==> src/rtl/divisor_seq.sv <==
// Sequential unsigned restoring divider: one shift and one conditional subtract per quotient bit.
// Define DIV_ZERO_DETECT_EN to short-circuit a zero divisor straight to DONE and flag div_by_zero.
module divisor_seq #(
    parameter int N = 8
) (
    input  logic         clk,
    input  logic         rst,
    input  logic         start,
    input  logic [N-1:0] dividend,
    input  logic [N-1:0] divisor,
    output logic [N-1:0] quotient,
    output logic [N-1:0] remainder,
    output logic         busy,
    output logic         done,
    output logic         div_by_zero
);
    localparam int CW = $clog2(N + 1);

    typedef enum logic [2:0] {
        S_IDLE  = 3'd0,
        S_INIT  = 3'd1,
        S_SHIFT = 3'd2,
        S_SUB   = 3'd3,
        S_DONE  = 3'd4
    } state_t;

    state_t        state_reg, state_next;
    logic [N:0]    a_reg, a_next;
    logic [N-1:0]  q_reg, q_next;
    logic [N-1:0]  b_reg, b_next;
    logic [CW-1:0] cnt_reg, cnt_next;
    logic [N:0]    diff;

    // A borrow out of the top bit means the divisor did not fit: keep A (restore).
    assign diff = a_reg - {1'b0, b_reg};

    always_ff @(posedge clk) begin
        if (rst) begin
            state_reg <= S_IDLE;
            a_reg     <= '0;
            q_reg     <= '0;
            b_reg     <= '0;
            cnt_reg   <= '0;
        end else begin
            state_reg <= state_next;
            a_reg     <= a_next;
            q_reg     <= q_next;
            b_reg     <= b_next;
            cnt_reg   <= cnt_next;
        end
    end

    always_comb begin
        state_next = state_reg;
        a_next     = a_reg;
        q_next     = q_reg;
        b_next     = b_reg;
        cnt_next   = cnt_reg;
        case (state_reg)
            S_IDLE: begin
                if (start) begin
                    q_next     = dividend;
                    b_next     = divisor;
                    state_next = S_INIT;
                end
            end
            S_INIT: begin
                a_next     = '0;
                cnt_next   = CW'(N);
                state_next = S_SHIFT;
`ifdef DIV_ZERO_DETECT_EN
                if (b_reg == '0) begin
                    a_next     = {1'b0, q_reg};
                    q_next     = '1;
                    state_next = S_DONE;
                end
`endif
            end
            S_SHIFT: begin
                {a_next, q_next} = {a_reg, q_reg} << 1;
                cnt_next         = cnt_reg - CW'(1);
                state_next       = S_SUB;
            end
            S_SUB: begin
                if (!diff[N]) begin
                    a_next = diff;
                    q_next = {q_reg[N-1:1], 1'b1};
                end
                state_next = (cnt_reg == '0) ? S_DONE : S_SHIFT;
            end
            S_DONE: begin
                if (!start) begin
                    state_next = S_IDLE;
                end
            end
            default: state_next = S_IDLE;
        endcase
    end

    assign quotient  = q_reg;
    assign remainder = a_reg[N-1:0];
    assign busy      = (state_reg == S_INIT) || (state_reg == S_SHIFT) || (state_reg == S_SUB);
    assign done      = (state_reg == S_DONE);

`ifdef DIV_ZERO_DETECT_EN
    assign div_by_zero = (state_reg == S_DONE) && (b_reg == '0);
`else
    assign div_by_zero = 1'b0;
`endif

endmodule

==> config.mk <==
export PLATFORM = ihp-sg13g2
export DESIGN_NAME = divisor_seq
export DESIGN_NICKNAME = d
export VERILOG_FILES = /design/src/rtl/divisor_seq.sv
export SDC_FILE = /design/constraint.sdc
export NUM_CORES = 1
export LEC_CHECK = 0
export BUFFER_PORTS_ARGS = -buffer_cell sg13g2_buf_2
export CAP_MARGIN = 5
export CORE_MARGIN = 17
export CORE_UTILIZATION = 45
export CTS_CLUSTER_DIAMETER = 120
export DETAILED_ROUTE_END_ITERATION = 16
export PLACE_DENSITY_LB_ADDON = 0.1
export SYNTH_ARGS = -nofsm -noshare
export SYNTH_HDL_FRONTEND = slang
export SYNTH_SLANG_ARGS = --single-unit
==> constraint.sdc <==
create_clock -name clk -period 1.4 [get_ports clk]
set_clock_uncertainty 0.05 [all_clocks]
set_input_delay 0.35 -clock clk [delete_from_list [all_inputs] [get_ports clk]]
set_output_delay 0.35 -clock clk [all_outputs]
set_load 0.005 [all_outputs]
==> results <==
- Of the cells placed in the final design, the portion with a size suffix greater than 1 is 19.1%.
- The internal power of the cells totals 0.00210 W.
- The pin count of the biggest net entering global routing is 9.
- In this run the worst path has a maximum fanout of 5.
- The post-detailed-route wirelength per cell is 20.5 microns.
- The netlist uses 31 different library cells.
- Using the TritonRoute via totals, the vias-per-cell ratio works out to 5.44.
- The critical setup path kind is register to register.
- Buffers placed on the I/O ports in this run total 36.
- In this run the tightest slew margin relative to its limit is 87.3%.
- The net switching power is 0.000774 W.
- The synthesized flop and latch total is 32.
- For the pin with the worst max-slew slack, the measured transition is 0.318 ns.
- The count of placed standard cells including taps is 346.
- The initial detailed-routing violation count is 80.
- The final routed DRC violation total is 0.
- The worst setup path is launched from a register.
- CTS saw 32 sinks.
- The maximum clock insertion buffer count is 2.
- In this run the worst setup path begins at a_reg[2].
- The repair_antennas step left the layout with diodes totalling 0.
- The number of max-fanout violations in the final report is 0.
- The count of cells along the worst register-to-register path is 8.
- In the final layout, flip-flops and latches occupy 1580 sq um.
- At the worst endpoint, the required time is 1.45 ns.
- The type of the tightest min-delay check is primary input to register.
- The overall die height is 125 microns.
- The power density over the cells is 614 nW/um^2.
- The number of slew-limit violations in the final report is 0.
- In this run, CTS created clock tree buffers numbering 9.
- The register clock-pin slew on the reported worst setup and hold paths is 0.05 ns.
- In this run the count of I/O pins placed on the die edge is 38.
- The reported max-cap violation count is 0.
- The layout filler cell count is 475.
- Summing the sequential cell areas from Yosys gives 42.0% of the chip area.
- Detailed routing inserted a total of 2,022 vias.
- The netlist area before placement is 3730 sq um.
- The share of total power dissipated in sequential elements is 51.3%.
- The post-route antenna net violation count is 0.
- For this run, the number of Yosys warnings is 1.
- The initial utilization of the core area, before any placement, comes to 47.3%.
- The peak supply drop is 0.00620 V.
- The die outline width is 125 microns.
- In the final layout, the multi-input gates occupy 1920 sq um.
- The critical path ends at a_reg[0].
- The placer's final routability congestion estimate is 0.498.
- The post-route clock period utilization is 102%.
- The maximum clock rate is 698 MHz.
- In this run the register-to-register setup slack is -0.03 ns.
- The aggregate global-route resource usage is 7.11%.
- The placeable core region is 7890 sq um.
- The post-route minimum period is 1.43 ns.
- The count of final setup violators is 6.
- The H-tree was split into 3 levels.
- The mean area per synthesized cell is 14.3 sq um.
- Summed over all cells, the static leakage comes to 214 nW.
- The via count of the first global-routing pass is 2,146.
- The flow inserted 0 tap cells.
- Hold is met by 0.237 ns.
- In this run the critical register-to-register path is captured at a_reg[0].
- The final reports fail on setup timing.
- The element type at the critical path end is a register.
- The register with the most flip-flops in the layout has 9 of them.
- The clock root buffer is sg13g2_buf_4.
- The first global-routing pass estimated 12,500 microns of wire.
- The clock share of power is 18.7%.
- Setup repair after global routing could not meet its margin everywhere.
- Compared with the post-synthesis result, the final layout area differs by 25.7%.
- The total congestion overflow after global routing is 0.
- The floorplan die area is 15,600 sq um.
- The initial antenna violation count is 0.
- The worst register-to-register path begins at a_reg[2].
- The row count is 23.
- The detailed placement HPWL is 5810 microns.
- The final layout contains 386 nets.
- The worst setup slack after layout is -0.0335 ns.
- The flow ran to the end, but the final reports show violations.
- The number of hold violations in the final report is 0.
- The clock latency on the worst-skew pair is 0.23 ns.
- The clock tree from TritonCTS is built.
- Synthesis produced a netlist whose cell count is 261.
- The number of non-filler instances in the completed layout is 372.
- The arrival time at the worst endpoint is 1.48 ns.
- The detailed-routing iteration count for the pre-antenna-repair pass is 4.
- For this block, the routed nets add up to 7610 microns of wire.
- The switching power share of the total is 26.9%.
- In this run, the combinational gates consume 30.1% of the power.
Yosys cell counts, drive strengths merged:
cell	n	area share [%]
nor4	1	0.58
tielo	1	0.19
xor2	4	1.6
nand3	1	0.24
and3	2	0.68
nor2	17	3.3
a22oi	12	3.5
nor3	9	2.4
nand2b	10	2.6
or2	4	1.0
dfrbpq	32	42
a221oi	13	5.1
nand3b	2	0.68
buf	23	5.5
and2	9	2.2
tiehi	1	0.19
a21o	3	1.1
o21ai	22	5.4
nor2b	11	2.8
mux2	1	0.54
xnor2	7	2.7
inv	10	1.5
nand2	35	6.8
a21oi	31	7.5
critical path: stages, from the launching register on:
cell and delay, ns:
sg13g2_dfrbpq_2 0.20, sg13g2_nand2b_2 0.13, sg13g2_a21oi_2 0.07, sg13g2_a221oi_1 0.10, sg13g2_a221oi_1 0.22, sg13g2_mux2_2 0.25
sg13g2_buf_2 0.10, sg13g2_o21ai_1 0.09, sg13g2_a21oi_1 0.09
cell usage in the layout, fill, tap and decap left out, types with 4 or more instances in the layout:
master and count:
sg13g2_buf_1 49, sg13g2_buf_2 44, sg13g2_nand2_1 35, sg13g2_tiehi 32, sg13g2_a21oi_1 30, sg13g2_dfrbpq_1 27, sg13g2_o21ai_1 22, sg13g2_nor2_1 17
sg13g2_a221oi_1 13, sg13g2_a22oi_1 12, sg13g2_inv_1 10, sg13g2_buf_4 10, sg13g2_and2_1 9, sg13g2_nor2b_1 9, sg13g2_nand2b_1 8, sg13g2_xnor2_1 7
sg13g2_nor3_1 6, sg13g2_dfrbpq_2 5, sg13g2_xor2_1 4
layer usage:
metal   share of wire [%]  routed length [microns]  global-route usage, %  vias to the layer above
Metal4                3.1                      235                  0.334                        2
Metal3                 46                     3500                   11.8                       42
Metal2                 51                     3870                   16.9                      870
Metal5              0.053                        4                      0                        -
Metal1                  -                        -                      -                     1108
per-stage QoR:
stage | worst slack (ns) | instance area [sq um] | setup TNS (ns) | power (W) | utilization [%]
after floorplan | -0.0414 | 3960 | -0.203 | 0.00207 | -
final | -0.0335 | 4690 | -0.0727 | 0.00288 | 59.4
after global routing | -0.138 | 4690 | -0.931 | 0.00306 | 59.4
after global placement | 0.0231 | 4380 | 0 | 0.00228 | 55.6
after CTS | -0.0148 | 4640 | -0.0292 | 0.00285 | 58.8
after detailed placement | -0.0147 | 4380 | -0.0591 | 0.00229 | 55.6
power groups by stage:
stage / Clock [W] / Combinational (W) / Sequential, W
finish: 0.000537 / 0.000866 / 0.00148
global route: 0.000610 / 0.000964 / 0.00149
CTS: 0.000555 / 0.000818 / 0.00147
detailed placement: 0 / 0.000802 / 0.00148
global placement: 0 / 0.000798 / 0.00148
floorplan: 0 / 0.000587 / 0.00148
worst min path at each step:
stage	start	to	slack [ns]	cells past startpoint
detailed placement	quotient[3]	quotient[3]	0.26	2
CTS	rst	cnt_reg[3]	0.23	2
floorplan	cnt_reg[2]	cnt_reg[2]	0.24	2
global placement	quotient[4]	quotient[4]	0.25	2
finish	rst	cnt_reg[3]	0.24	2
global route	divisor[3]	b_reg[3]	0.22	3
cell families after synthesis:
kind of cell              Yosys count  synth area share (%)
AOI/OAI and AO/OA                  81                  22.5
xor gates and xnor gates           11                  4.28
other                               2                 0.389
buffers and inverters              33                  6.96
and+or+nand+nor                   101                  23.3
DFF                                32                  42.0
muxes                               1                 0.535
final cells by class:
type,count,area share [%]
tie,33,5.11
timing repair buffer,87,15.3
inverter,10,1.16
multi-input combinational,194,40.9
clock buffer,16,3.87
sequential,32,33.6
repair_timing:
| action | 4_1_cts | 5_1_grt |
|---|---|---|
| pin swaps | 4 | 7 |
| setup endpoints to repair | 8 | 10 |
| hold endpoints to repair | 0 | 0 |
| setup buffers | 9 | 2 |
| gates resized for setup | 4 | 10 |
| hold buffers | 0 | 0 |
Power figures use the tool's default switching activity.
